$ cat src/rtl/hwpe_stream_sink_sequencer_pkg.sv
// hwpe_stream_sink_sequencer_pkg: sink control-plane types and sequencer state encoding
package hwpe_stream_sink_sequencer_pkg;

    typedef struct packed {
        logic [31:0] base_addr;
        logic [31:0] trans_size;
        logic [15:0] line_stride;
        logic [15:0] line_length;
        logic [15:0] feat_stride;
        logic [15:0] feat_length;
        logic [15:0] feat_roll;
        logic [15:0] loop_outer;
        logic        realign_type;
        logic [7:0]  step;
    } ctrl_addressgen_t;

    typedef struct packed {
        logic             req_start;
        ctrl_addressgen_t addressgen_ctrl;
    } ctrl_sourcesink_t;

    typedef struct packed {
        logic ready_start;
        logic done;
    } flags_sourcesink_t;

    typedef enum logic [1:0] {SEQ_IDLE, SEQ_START, SEQ_WAIT} state_sinkseq_t;

endpackage

$ cat src/rtl/hwpe_stream_sink_sequencer_job_fifo.sv
// hwpe_stream_job_fifo: depth-N register FIFO with occupancy count and synchronous clear
module hwpe_stream_job_fifo #(
    parameter type         T     = logic,
    parameter int unsigned DEPTH = 4
) (
    input  logic                   clk_i,
    input  logic                   rst_ni,
    input  logic                   clear_i,
    input  logic                   push_i,
    input  logic                   pop_i,
    input  T                       data_i,
    output T                       data_o,
    output logic                   full_o,
    output logic                   empty_o,
    output logic [$clog2(DEPTH):0] count_o
);
    localparam int unsigned AW = $clog2(DEPTH);

    T               mem [DEPTH];
    logic [AW-1:0]  wr_ptr, rd_ptr;
    logic           do_push, do_pop;

    assign full_o  = count_o == (AW+1)'(DEPTH);
    assign empty_o = count_o == '0;
    assign do_push = push_i & ~full_o;
    assign do_pop  = pop_i & ~empty_o;
    assign data_o  = mem[rd_ptr];

    // pointers wrap naturally because DEPTH is a power of two
    always_ff @(posedge clk_i or negedge rst_ni) begin
        if (!rst_ni) begin
            wr_ptr  <= '0;
            rd_ptr  <= '0;
            count_o <= '0;
        end else if (clear_i) begin
            wr_ptr  <= '0;
            rd_ptr  <= '0;
            count_o <= '0;
        end else begin
            wr_ptr  <= wr_ptr + AW'(do_push);
            rd_ptr  <= rd_ptr + AW'(do_pop);
            count_o <= count_o + (AW+1)'(do_push) - (AW+1)'(do_pop);
        end
    end

    always_ff @(posedge clk_i) begin
        if (do_push) mem[wr_ptr] <= data_i;
    end

endmodule

$ cat src/rtl/hwpe_stream_sink_sequencer.sv
// hwpe_stream_sink_sequencer: queues address-generator jobs and launches them back-to-back on one sink
module hwpe_stream_sink_sequencer
    import hwpe_stream_sink_sequencer_pkg::*;
#(
    parameter int unsigned JOB_FIFO_DEPTH = 4,
    parameter int unsigned CNT_WIDTH      = 16,
    parameter int unsigned TIMEOUT_CYCLES = 0
) (
    input  logic                                  clk_i,
    input  logic                                  rst_ni,
    input  logic                                  clear_i,
    input  logic                                  job_valid_i,
    output logic                                  job_ready_o,
    input  logic [$bits(ctrl_addressgen_t)-1:0]   job_i,
    output logic [$bits(ctrl_sourcesink_t)-1:0]   ctrl_o,
    input  logic [$bits(flags_sourcesink_t)-1:0]  flags_i,
    output logic                                  busy_o,
    output logic [$clog2(JOB_FIFO_DEPTH):0]       pending_o,
    output logic                                  done_evt_o,
    output logic [CNT_WIDTH-1:0]                  jobs_done_o,
    output logic                                  error_o
);
    localparam int unsigned WD_W    = TIMEOUT_CYCLES > 1 ? $clog2(TIMEOUT_CYCLES) : 1;
    localparam int unsigned TO_LAST = TIMEOUT_CYCLES > 0 ? TIMEOUT_CYCLES - 1 : 0;

    state_sinkseq_t    state_q, state_d;
    ctrl_addressgen_t  head, cur_job;
    flags_sourcesink_t flags;
    logic              full, empty, pop, launch, finish, timeout;
    logic [WD_W-1:0]   wdog_q;

    assign flags       = flags_i;
    assign job_ready_o = ~full;
    assign busy_o      = (state_q != SEQ_IDLE) | ~empty;
    assign ctrl_o      = ctrl_sourcesink_t'{req_start: state_q == SEQ_START, addressgen_ctrl: cur_job};

    hwpe_stream_job_fifo #(
        .T     (ctrl_addressgen_t),
        .DEPTH (JOB_FIFO_DEPTH)
    ) i_job_fifo (
        .clk_i   (clk_i),
        .rst_ni  (rst_ni),
        .clear_i (clear_i),
        .push_i  (job_valid_i),
        .pop_i   (pop),
        .data_i  (job_i),
        .data_o  (head),
        .full_o  (full),
        .empty_o (empty),
        .count_o (pending_o)
    );

    always_ff @(posedge clk_i or negedge rst_ni) begin
        if (!rst_ni)      state_q <= SEQ_IDLE;
        else if (clear_i) state_q <= SEQ_IDLE;
        else              state_q <= state_d;
    end

    always_comb begin
        state_d = state_q;
        pop     = 1'b0;
        launch  = 1'b0;
        finish  = 1'b0;
        timeout = 1'b0;
        case (state_q)
            SEQ_IDLE: begin
                // empty jobs retire without ever touching the sink
                if (!empty && head.trans_size == '0) begin
                    pop    = 1'b1;
                    finish = 1'b1;
                end else if (!empty && flags.ready_start) begin
                    pop     = 1'b1;
                    launch  = 1'b1;
                    state_d = SEQ_START;
                end
            end
            SEQ_START: state_d = SEQ_WAIT;
            SEQ_WAIT: begin
                if (flags.done) begin
                    finish  = 1'b1;
                    state_d = SEQ_IDLE;
                end else if (TIMEOUT_CYCLES != 0 && wdog_q == WD_W'(TO_LAST)) begin
                    timeout = 1'b1;
                    state_d = SEQ_IDLE;
                end
            end
            default: state_d = SEQ_IDLE;
        endcase
    end

    always_ff @(posedge clk_i or negedge rst_ni) begin
        if (!rst_ni) begin
            cur_job     <= '0;
            wdog_q      <= '0;
            done_evt_o  <= 1'b0;
            jobs_done_o <= '0;
            error_o     <= 1'b0;
        end else if (clear_i) begin
            cur_job     <= '0;
            wdog_q      <= '0;
            done_evt_o  <= 1'b0;
            jobs_done_o <= '0;
            error_o     <= 1'b0;
        end else begin
            if (launch) cur_job <= head;
            wdog_q      <= state_q == SEQ_WAIT ? wdog_q + 1'b1 : '0;
            done_evt_o  <= finish;
            jobs_done_o <= jobs_done_o + CNT_WIDTH'(finish);
            if (timeout) error_o <= 1'b1;
        end
    end

endmodule

$ cat config.mk
export PLATFORM = ihp-sg13g2
export DESIGN_NAME = hwpe_stream_sink_sequencer
export DESIGN_NICKNAME = d
export VERILOG_FILES = /design/src/rtl/hwpe_stream_sink_sequencer_pkg.sv /design/src/rtl/hwpe_stream_sink_sequencer_job_fifo.sv /design/src/rtl/hwpe_stream_sink_sequencer.sv
export SDC_FILE = /design/constraint.sdc
export NUM_CORES = 1
export LEC_CHECK = 0
export BUFFER_PORTS_ARGS = -buffer_cell sg13g2_buf_2
export CAP_MARGIN = 20
export CORE_MARGIN = 30
export CORE_UTILIZATION = 35
export CTS_CLUSTER_SIZE = 7
export DETAILED_ROUTE_END_ITERATION = 12
export HOLD_SLACK_MARGIN = 0.12
export PLACE_DENSITY = 0.6
export SYNTH_ARGS = -nofsm -noshare
export SYNTH_HDL_FRONTEND = slang
export SYNTH_SLANG_ARGS = --single-unit
$ cat constraint.sdc
create_clock -name clk_i -period 2.25 [get_ports clk_i]
set_input_delay 0.225 -clock clk_i [delete_from_list [all_inputs] [get_ports clk_i]]
set_output_delay 0.225 -clock clk_i [all_outputs]
set_load 0.005 [all_outputs]
== Word level (Yosys, flattened, before mapping) ==
Memory sizes are Yosys's and may differ from the RTL's.
Cells that the tools add are included.
W data, S select, Z words.

* Register bits after elaboration: 196
* Memory bits (writable): 676
* Output and inout port bits: 193
* Word-level logic and storage cells: 66
* Memories kept: 1

* Add/sub/neg operators: 5
* Eq/ne operators: 6
* Multiplexer cells: 23
* Bitwise gates (word level): 5
* Reductions and logical operators: 9

{| class="wikitable"
|+ Memory list
! memory !! depth !! bits a word !! rd ports !! clocked after Yosys merged registers in !! wr ports !! line !! text
|-
| i_job_fifo.mem || 4 || 169 || 1 || 0 || 1 || hwpe_stream_sink_sequencer_job_fifo.sv:19 || <nowiki>T mem [DEPTH];</nowiki>
|}

{| class="wikitable"
|+ Operators with widths
! kind !! count
|-
| $mux W169 || 2
|-
| $logic_not A32 Y1 || 1
|-
| $add A16 B1 Y16 || 1
|-
| $mux W16 || 1
|-
| $mux W2 || 6
|-
| $mux W1 || 11
|-
| $ne A3 B3 Y1 const B || 3
|-
| $pmux W2 S3 || 1
|-
| $add A2 B1 Y2 || 2
|-
| $reduce_bool A2 Y1 || 2
|-
| $add A3 B1 Y3 || 1
|-
| $eq A3 B3 Y1 const B || 1
|-
| $logic_not A3 Y1 || 1
|-
| $mux W3 || 1
|-
| $reduce_and A3 Y1 || 1
|-
| $sub A3 B1 Y3 || 1
|-
| $and A1 B1 Y1 || 2
|-
| $eq A2 B1 Y1 const B || 1
|-
| $eq A2 B2 Y1 const B || 1
|-
| $logic_and A1 B1 Y1 || 2
|-
| $logic_not A2 Y1 || 1
|-
| $not A1 Y1 || 2
|-
| $pmux W1 S2 || 1
|-
| $logic_not A1 Y1 || 1
|-
| $or A1 B1 Y1 || 1
|}

== Depth between registers and ports, before layout ==
Gate-level depths: netlist of run 1.

* Word-level depth: 9
* Depth in mapped cells: 13
* Gate-level depth less buffers: 7

== Hierarchy ==
From an unflattened synthesis of run 1, not the netlist that was laid out.

* Cell total of the unflattened synthesis: 2613
* Area, all modules: 71676.0 um^2

{| class="wikitable"
|+ By module, submodules not included
! module !! instances !! cells each !! area each (um^2) !! sequential area each (um^2)
|-
| hwpe_stream_job_fifo || 1 || 1698 || 54638.8 || 33459.4
|-
| hwpe_stream_sink_sequencer || 1 || 915 || 17037.2 || 9209.9
|}

== Worst setup path before layout of run 1 ==
No wires, ideal clock.

* Path kind: register to register
* From: reg i_job_fifo.rd_ptr[0]
* To: reg cur_job (netlist bit ctrl_o[12])
* Library setup time: 0.128 ns
* Data arrival time: 1.653 ns
* Slack: 0.469 ns
* Cell stages (with the launch flop): 14
* Buffers on the path: 6
* Clock period less this slack: 1.781 ns
* Path through: dfrbpq_1 -> buf_8 -> buf_16 -> buf_16 -> mux4_1 -> nor4_2 -> nand4_1 -> nor4_2 -> nand3b_1 -> buf_8 -> buf_16 -> buf_16 -> nand2_2 -> a21oi_2

* Word-level cells in the longest chain between the ends: 6
* Elaborated cells on any way between the ends: 8

{| class="wikitable"
|+ RTL lines
! element !! line !! text
|-
| from (decl) || hwpe_stream_sink_sequencer_job_fifo.sv:20 || <nowiki>logic [AW-1:0] wr_ptr, rd_ptr;</nowiki>
|-
| from (signal assigned) || hwpe_stream_sink_sequencer_job_fifo.sv:41 || <nowiki>rd_ptr <= rd_ptr + AW'(do_pop);</nowiki>
|-
| $mem_v2 Z4 W169 (*) || n/a ||
|-
| $logic_not A32 Y1 || hwpe_stream_sink_sequencer.sv:68 || <nowiki>if (!empty && head.trans_size == '0) begin</nowiki>
|-
| $logic_and A1 B1 Y1 || hwpe_stream_sink_sequencer.sv:68 ||
|-
| $mux W1 || hwpe_stream_sink_sequencer.sv:68 ||
|-
| $mux W1 || hwpe_stream_sink_sequencer.sv:65 || <nowiki>case (state_q)</nowiki>
|-
| $reduce_bool A2 Y1 (no source line) || n/a ||
|-
| to (signal assigned) || hwpe_stream_sink_sequencer.sv:93 || <nowiki>cur_job <= '0;</nowiki>
|-
| to (signal assigned) || hwpe_stream_sink_sequencer.sv:99 || <nowiki>cur_job <= '0;</nowiki>
|-
| to (signal assigned) || hwpe_stream_sink_sequencer.sv:105 || <nowiki>if (launch) cur_job <= head;</nowiki>
|-
| to (decl) || hwpe_stream_sink_sequencer.sv:27 || <nowiki>ctrl_addressgen_t head, cur_job;</nowiki>
|}

Every way passes the cells marked *; elsewhere a longest branch is shown, timed or not. The select of a mux whose other input is x is not followed.
A chain may end at the register's enable or synchronous reset.

== Final worst setup path of run 1 ==
* From: reg i_job_fifo.rd_ptr[0]
* To: reg cur_job (netlist bit ctrl_o[127])

The elaborated chain is that of the path after synthesis.

==> results of run 1 <==
## layout make-up
class	count	area share [%]
Tie cell	677	5.35
Clock buffer	177	8.73
Timing Repair Buffer	927	11.8
Clock inverter	1	0.0118
Sequential cell	871	46.4
Multi-Input combinational cell	1497	27.6
Inverter	17	0.101
## logic make-up after synthesis
family | after synthesis | synth area share [%]
flip-flops | 871 | 60.7
multiplexers | 847 | 26.7
AND/OR/NAND/NOR | 440 | 5.47
buffers and inverters | 210 | 3.58
AO/OA/AOI/OAI | 202 | 3.41
XOR/XNOR | 8 | 0.165
other | 2 | 0.0206
## per-layer routing
layer	vias up	global-route usage [%]	share of wire [%]
Metal4	6	0.00639	0.33
Metal5	-	0	0.025
Metal2	10922	16.7	54
Metal1	12686	-	-
Metal3	110	12.1	46
## synthesized netlist by cell type, types with 4 or more instances
cell / count
xnor2_1: 7
buf_8: 22
a21o_1: 5
nor2_1: 25
buf_1: 110
dfrbpq_1: 871
mux4_1: 169
nor3_1: 10
o21ai_1: 11
or3_1: 6
nand4_1: 7
nand2_1: 252
nor2b_1: 4
a21oi_2: 100
nand2_2: 99
inv_1: 17
buf_2: 38
a21oi_1: 85
nand3_1: 7
mux2_1: 678
buf_4: 9
buf_16: 14
nor4_1: 7
nor4_2: 8
nand3b_1: 4
## power by group
part / total, uW / internal (uW) / switching, uW
registers: 28200 / 26700 / 1480
clock network: 16600 / 11400 / 5190
logic: 8050 / 4980 / 3080
## flip-flops by register name (all words and copies together) (netlist names)
name	flops
i_job_fifo.mem	676
ctrl_o	169
jobs_done_o	16
i_job_fifo.count_o	3
i_job_fifo.rd_ptr	2
i_job_fifo.wr_ptr	2
state_q	2
done_evt_o	1
## how the worst max path moves through the flow
stage,start,endpoint,slack (ns),cells after the start
2_1_floorplan,i_job_fifo.rd_ptr[0],ctrl_o[12],0.47,13
3_3_place_gp,i_job_fifo.rd_ptr[1],ctrl_o[133],-0.18,14
3_5_place_dp,i_job_fifo.rd_ptr[0],ctrl_o[135],-0.17,13
4_1_cts,i_job_fifo.rd_ptr[0],ctrl_o[133],0.003,14
5_1_grt,i_job_fifo.rd_ptr[0],ctrl_o[70],-0.08,14
6_report,i_job_fifo.rd_ptr[0],ctrl_o[127],0.04,14
## stage by stage
stage	setup slack, ns	instance area [sq um]
after CTS	0.00287	90800
after floorplan	0.469	75200
after global placement	-0.178	80000
final	0.0417	91900
after detailed placement	-0.171	80000
after global routing	-0.0803	91900
## repair_timing
item | in CTS | in global routing
setup endpoints to repair | 87 | 167
setup buffers | 1 | 17
endpoints found under the hold margin | 684 | 0
hold buffers | 171 | 0
pin swaps | 3 | 67
gates resized for setup | 7 | 119
## worst min-delay path, delay by kind of cell
kind	cells	cell delay (ns)
buffers and inverters	2	0.18
AOI/OAI and AO/OA	1	0.05
and+or+nand+nor	3	0.17
==> results.cfg, run 1 <==
[die]
fp.dieW_microns = 508
num_rows = 118
initial_utilization_pct = 35.2
core_area_sq_um = 200000
dieArea_sq_um = 258000
io_pins = 368
tap_cells = 0
die_h_microns = 508

[place]
dp_hpwl_mm = 111
portBuffers = 366
dp.cells = 3800
gp_congestion = 0.521

[setup_path]
reg2reg_slack_ns = 0.04
path_cells = buf_8 > buf_1 > mux4_1 > nor4_2 > nand4_1 > buf_2 > nor4_2 > buf_2 > nor3_2 > buf_8 > buf_4 > buf_4 > nand2_1 > a21oi_1
cp_slowest_cell = mux4_1
cpLargestDelayFamily = buffers and inverters
slowest_delay_ns = 0.29
rr_worst_depth = 14
endpoint_kind = register
worstPathArrival_ns = 2.49
worstPathMaxFanout = 8
crit_type = register to register
worstReg2RegStart = i_job_fifo.rd_ptr[0]
critPathLaunchType = register
r2r_end = ctrl_o[127]
cp.buffers_inverters = 7
worstPathRequired_ns = 2.54

[status]
outcome = finished with violations
violations = fanout limit

[pwr]
p_leak_uw = 7.51
design_power_total_uw = 52900
ir_drop_uv = 23600
power.density_nw_per_um2 = 575

[cts]
cts_tree = built
cts.sinks = 871
clkLatencyLatePin_ns = 0.41
root_buffer = buf_16
clock_path_buffers = 4
h-tree-depth = 5
clk_pin_slew_ns = 0.02
cts-buffers-inserted = 174

[synth]
synth_area_per_cell_sq_um = 27.3
synth_seq_area_share_pct = 60.7
yosys_warnings = 1
synth_cell_types = 34
synth_area_leaders = dfrbpq_1 61%, mux2_1 17%, mux4_1 9.2%
ys_ff_latch = 871
ys.flop_type = dfrbpq_1
synth_top_area_cell = dfrbpq_1
syn_area_sq_um = 70300
netlist_instances = 2580
yosysTopAreaCellShare_pct = 60.7

[layout]
final_util_pct = 46.0
final_common_cell = dfrbpq_1
multi_input_comb_area_sq_um = 25400
areaGrowthSynthToFinish_pct = 30.7
fillers = 10960
seq_area_sq_um = 42700
drive_above_1_share_pct = 23.8
nets = 4340
instances_no_fill = 4167
layout_common_cells = 870 x dfrbpq_1, 678 x mux2_1, 676 x tiehi
diodes = 0

[min_path]
min_path_type = input pin to register
holdPathEnd = ctrl_o[12]
min-delay-start = flags_i[1]
whs_path_depth = 6

[global_route]
grtUsageTotal_pct = 7.11
grt_pass1_vias = 26805
grt_pass1_wl_mm = 211
grt_overflow_total = 0
antenna_found_initial = 2
grt_max_degree = 17

[timing]
final.setup_skew_ns = 0.00911
worst_pin_slew_ns = 0.451
max_slew_margin_pct = 82.0
whs_ns = 0.258
finalCritPeriodShare_pct = 98.1
drv_fanout = 1
fmax_ghz = 0.453
rsz0062_at_grt = true
hold_viol = 0
fin_tns_setup_ns = 0
setup_viol = 0
drv_slew = 0
fin_crit_ns = 2.21

[route]
vias = 23724
wirelength_mm = 144
via_per_inst = 5.69
dr_wl_metal3_mm = 66.5
ant_nets = 0
metal4WireLength_microns = 480
drt_pre_antenna_iters = 4
wl_metal2_mm = 77.3
drc = 0
post_drt_wl_per_cell_microns = 34.6
drt_iter0_drc = 917

[run]
maxCapViolCount = 0
Power figures use the tool's default switching activity.
==> run 2, diff against run 1 <==
--- a/config.mk
+++ b/config.mk
@@ -7,7 +7,7 @@
 export LEC_CHECK = 0
 export BUFFER_PORTS_ARGS = -buffer_cell sg13g2_buf_2
 export CAP_MARGIN = 20
-export CORE_MARGIN = 30
+export CORE_MARGIN = 25
 export CORE_UTILIZATION = 35
 export CTS_CLUSTER_SIZE = 7
 export DETAILED_ROUTE_END_ITERATION = 12
==> constraint.sdc (replaced) <==
create_clock -name clk_i -period 2.2 [get_ports clk_i]
set_input_delay 0.22 -clock clk_i [delete_from_list [all_inputs] [get_ports clk_i]]
set_output_delay 0.22 -clock clk_i [all_outputs]
set_load 0.005 [all_outputs]
==> results.cfg, run 2 (synthesis results as in run 1) <==
[global_route]
grt_overflow_total = 0
grtUsageTotal_pct = 7.33
antenna_found_initial = 0
grt_pass1_wl_mm = 212
grt_pass1_vias = 26863
grt_max_degree = 17

[timing]
final.setup_skew_ns = 0.0151
fin_crit_ns = 2.14
fmax_ghz = 0.467
hold_viol = 0
max_slew_margin_pct = 82.2
fin_tns_setup_ns = 0
rsz0062_at_grt = true
drv_slew = 0
setup_viol = 0
drv_fanout = 1
worst_pin_slew_ns = 0.447
finalCritPeriodShare_pct = 97.2

[setup_path]
cp_slowest_cell = mux4_1
worstPathRequired_ns = 2.49
critPathLaunchType = register
worstPathArrival_ns = 2.42
path_cells = buf_16 > buf_8 > buf_16 > buf_2 > mux4_1 > nor2_1 > nand3_1 > nor4_2 > buf_1 > nor3_2 > buf_4 > buf_4 > buf_2 > nand2_1 > a21oi_2
endpoint_kind = register
worstPathMaxFanout = 8
slowest_delay_ns = 0.30
crit_type = register to register

[route]
metal4WireLength_microns = 590
wl_metal2_mm = 77.6
wirelength_mm = 143
drt_iter0_drc = 892
drt_pre_antenna_iters = 4
drc = 0
dr_wl_metal3_mm = 64.7
ant_nets = 0
via_per_inst = 5.62
post_drt_wl_per_cell_microns = 34.0
vias = 23660

[cts]
clock_path_buffers = 4
cts.sinks = 871
clkLatencyLatePin_ns = 0.42
clk_pin_slew_ns = 0.02
cts_tree = built
root_buffer = buf_16
h-tree-depth = 5
cts-buffers-inserted = 174

[place]
portBuffers = 366
post_dp_cell_area_sq_um = 79900
gp_congestion = 0.516
dp_hpwl_mm = 109

[pwr]
ir_drop_uv = 8810
power.density_nw_per_um2 = 587
design_power_total_uw = 54000
p_leak_uw = 7.49

[layout]
nets = 4381
layout_common_cells = 870 x dfrbpq_1, 678 x mux2_1, 676 x tiehi
largest_reg_flops = 676
drive_above_1_share_pct = 22.5
post-route-cell-area_sq_um = 91900
fillers = 10994
final_common_cell = dfrbpq_1
top_register = i_job_fifo.mem
areaGrowthSynthToFinish_pct = 30.7

[die]
dieArea_sq_um = 248000
initial_utilization_pct = 35.2
io_pins = 368
fp.dieW_microns = 498
core_area_sq_um = 200000
tap_cells = 0
die_h_microns = 498
num_rows = 118

[min_path]
min_path_type = input pin to register

[status]
outcome = finished with violations
violations = fanout limit

[run]
maxCapViolCount = 0
## run 2: where the power goes
part           internal, uW  switching (uW)  total [uW]
Clock                 11700            5330       17000
Combinational          5060            3060        8130
Sequential            27300            1520       28800
Total                 44100            9920       54000
## run 2: timing repair
item	in CTS	in global routing
endpoints found under the setup margin	90	177
pin swaps	6	84
endpoints found under the hold margin	685	2
gates resized for setup	11	81
gates cloned	0	0
setup buffers	11	25
hold buffers	171	1
## run 2: worst max-delay path: cells and delay by family (launching register included)
kind	cells	cell delay [ns]
flops	1	0.21
mux	1	0.30
simple gates	5	0.64
buf+inv	8	0.79
compound gates	1	0.07
## run 2: layer usage
metal | share of wire, % | global-route usage, % | up-vias
Metal4 | 0.41 | 0.0116 | 4
Metal3 | 45 | 12.2 | 116
Metal2 | 54 | 17.6 | 10780
Metal1 | - | - | 12760
Metal5 | 0.0042 | 0 | -
## run 2: path summary, 6_finish.rpt
| check | startpoint | endpoint | slack, ns | cells past startpoint |
|---|---|---|---|---|
| worst min-delay path | clear_i | ctrl_o[109] | 0.26 | 3 |
| worst max-delay path | i_job_fifo.rd_ptr[0] | ctrl_o[107] | 0.06 | 15 |
| min in group asynchronous | rst_ni | ctrl_o[49] | 0.56 | 2 |
| worst max register to register | i_job_fifo.rd_ptr[0] | ctrl_o[107] | 0.06 | 15 |
| max in group asynchronous | rst_ni | ctrl_o[44] | 1.02 | 5 |
| worst min register to register | ctrl_o[94] | ctrl_o[94] | 0.29 | 2 |
## run 2: area by class of cell
cell class / count / area, sq um / share of cell area [%]
inverters: 17 / 92.5 / 0.101
clock buffers: 177 / 8030 / 8.73
repair buffers: 968 / 11000 / 11.9
multi-input cells: 1497 / 25200 / 27.5
flip-flops and latches: 871 / 42700 / 46.4
clock inverters: 1 / 10.9 / 0.0118
tie cells: 677 / 4910 / 5.35
diodes: 1 / 5.44 / 0.00592
## run 2: through the flow
step | util (%) | hold WS, ns | cells | setup slack (ns)
finish | 46.1 | 0.264 | 4209 | 0.0607
global route | 46.1 | 0.150 | 4208 | -0.118
CTS | 45.6 | 0.140 | 4188 | -0.00660
detailed placement | 40.1 | 0.289 | 3829 | -0.185
global placement | 40.1 | 0.287 | 3828 | 0.0455
floorplan | - | 0.285 | 3255 | 0.419
==> run 3, diff against run 2 <==
--- a/config.mk
+++ b/config.mk
@@ -5,6 +5,7 @@
 export SDC_FILE = /design/constraint.sdc
 export NUM_CORES = 1
 export LEC_CHECK = 0
+export ABC_AREA = 1
 export BUFFER_PORTS_ARGS = -buffer_cell sg13g2_buf_2
 export CAP_MARGIN = 20
 export CORE_MARGIN = 25
==> results.cfg, run 3 <==
[status]
outcome = finished with violations
violations = fanout limit, setup timing

[place]
dp_hpwl_mm = 124
portBuffers = 366
gp_congestion = 0.525
pre_cts_ws_ns = -0.621

[min_path]
holdPathEnd = state_q[0]
min_path_type = input pin to register
whs_path_depth = 4
min-delay-start = clear_i

[timing]
fmax_ghz = 0.363
fin_crit_ns = 2.75
setup_ws_ns = -0.554
rsz0062_at_grt = true
final.setup_skew_ns = 0.0213
drv_fanout = 1
whs_ns = 0.250
hold_viol = 0
setup_viol = 105
fin_tns_setup_ns = -7.45
worst_pin_slew_ns = 0.366
finalCritPeriodShare_pct = 125
drv_slew = 0
max_slew_margin_pct = 85.4

[layout]
drive_above_1_share_pct = 14.1
final_common_cell = nand2_1
layout_common_cells = 1,032 x nand2_1, 870 x dfrbpq_1, 686 x o21ai_1
nets = 6197
areaGrowthSynthToFinish_pct = 33.3
fillers = 11606
top_register = i_job_fifo.mem
largest_reg_flops = 676
diodes = 0

[die]
fp.dieW_microns = 499
die_h_microns = 499
num_rows = 118
tap_cells = 0
io_pins = 368
initial_utilization_pct = 35.3
dieArea_sq_um = 249000
core_area_sq_um = 200000

[synth]
synth_area_per_cell_sq_um = 16.5
post-synth-top-count-cell = nand2_1
ys.flop_type = dfrbpq_1
synth_cell_types = 33
netlist_instances = 4265
syn_area_sq_um = 70500
synth_area_leaders = dfrbpq_1 61%, nand2_1 11%, o21ai_1 8.8%
yosysTopAreaCellShare_pct = 60.5
synth_seq_area_share_pct = 60.5
synth_top_area_cell = dfrbpq_1
synth_common_cells = 1,047 x nand2_1, 871 x dfrbpq_1, 686 x o21ai_1, 459 x a21oi_1, 347 x inv_1
yosys_warnings = 1
ys_ff_latch = 871

[global_route]
antenna_found_initial = 0
grt_max_degree = 17
grtUsageTotal_pct = 8.21
grt_pass1_wl_mm = 243
grt_pass1_vias = 34346
grt_overflow_total = 0

[cts]
clkLatencyLatePin_ns = 0.42
cts-buffers-inserted = 174
h-tree-depth = 5
cts_tree = built
cts.sinks = 871
root_buffer = buf_16
clk_pin_slew_ns = 0.02
clock_path_buffers = 4

[setup_path]
cpMostUsedCell = nand2_2
slowest_delay_ns = 0.26
cp_slowest_cell = nand4_1
endpoint_kind = register
worstPathMaxFanout = 7
reg2reg_slack_ns = -0.55
crit_type = register to register
worstReg2RegStart = i_job_fifo.rd_ptr[0]
critPathLaunchType = register
rr_worst_depth = 25
worstPathArrival_ns = 3.04
worstPathRequired_ns = 2.48
r2r_end = jobs_done_o[14]

[pwr]
design_power_total_uw = 62400
p_leak_uw = 7.28
power.density_nw_per_um2 = 664
ir_drop_uv = 15500

[route]
drt_pre_antenna_iters = 5
drc = 0
post_drt_wl_per_cell_microns = 26.7
drt_iter0_drc = 1470
wirelength_mm = 161
vias = 32938
ant_nets = 0
via_per_inst = 5.47

[run]
maxCapViolCount = 0
==> run 3: area by class of cell <==
type,count,area (sq um),share of cell area [%]
clock inverter,1,10.9,0.0116
timing repair buffer,1217,13200,14.1
multi-input combinational,2732,23200,24.6
tie,677,4910,5.23
inverter,349,1950,2.08
clock buffer,177,8030,8.54
sequential,871,42700,45.4
==> run 3: routing by layer <==
| layer | wire (microns) | GRT usage, % | up-vias |
|---|---|---|---|
| Metal5 | 7 | 0 | - |
| Metal4 | 2460 | 0.00827 | 2 |
| Metal3 | 73500 | 13.8 | 357 |
| Metal2 | 85000 | 19.6 | 15035 |
| Metal1 | - | - | 17544 |
==> run 3: logic make-up (layout without fill, tap and decap cells) <==
kind of cell / count (synthesis) / count (layout) / share of synthesized area (%)
simple gates: 1446 / 1446 / 15.8
compound gates: 1283 / 1283 / 16.9
flops: 871 / 871 / 60.5
buf+inv: 660 / 1744 / 6.78
xor+xnor: 3 / 3 / 0.0618
other cells: 2 / 677 / 0.0206
==> run 3: worst max-delay path, delay by kind of cell (launching register included) <==
kind                   cells  cell delay (ns)
AO/OA/AOI/OAI              1             0.06
buffers and inverters      8             0.76
flip-flops                 1             0.18
AND/OR/NAND/NOR           16             1.61
==> run 3: how the worst max path moves through the flow <==
| stage | startpoint | to | slack [ns] | cells after the start |
|---|---|---|---|---|
| floorplan | i_job_fifo.rd_ptr[0] | jobs_done_o[15] | -0.01 | 23 |
| global placement | i_job_fifo.rd_ptr[0] | jobs_done_o[14] | -0.58 | 25 |
| detailed placement | i_job_fifo.rd_ptr[0] | jobs_done_o[14] | -0.62 | 24 |
| CTS | i_job_fifo.rd_ptr[0] | jobs_done_o[14] | -0.55 | 25 |
| global route | i_job_fifo.rd_ptr[0] | jobs_done_o[14] | -0.75 | 25 |
| finish | i_job_fifo.rd_ptr[0] | jobs_done_o[14] | -0.55 | 25 |
==> run 3: metrics by stage <==
step,instances,cell area [sq um],util [%]
after floorplan,4940,75400,-
after global placement,5636,81500,40.8
after detailed placement,5637,81500,40.8
after CTS,6016,92800,46.4
after global routing,6024,94000,47.0
final,6024,94000,47.0
==> run 3: power by group <==
part	internal, uW	total [uW]	switching, uW
sequential	30700	33000	2370
clock	11700	17100	5360
combinational	5310	12300	6950
total	47700	62400	14700
==> run 3: timing repair <==
action / in CTS / in global routing
setup buffers: 29 / 26
hold endpoints to repair: 683 / 0
pin swaps: 16 / 46
gates resized for setup: 31 / 131
setup endpoints to repair: 144 / 208
hold buffers: 172 / 0
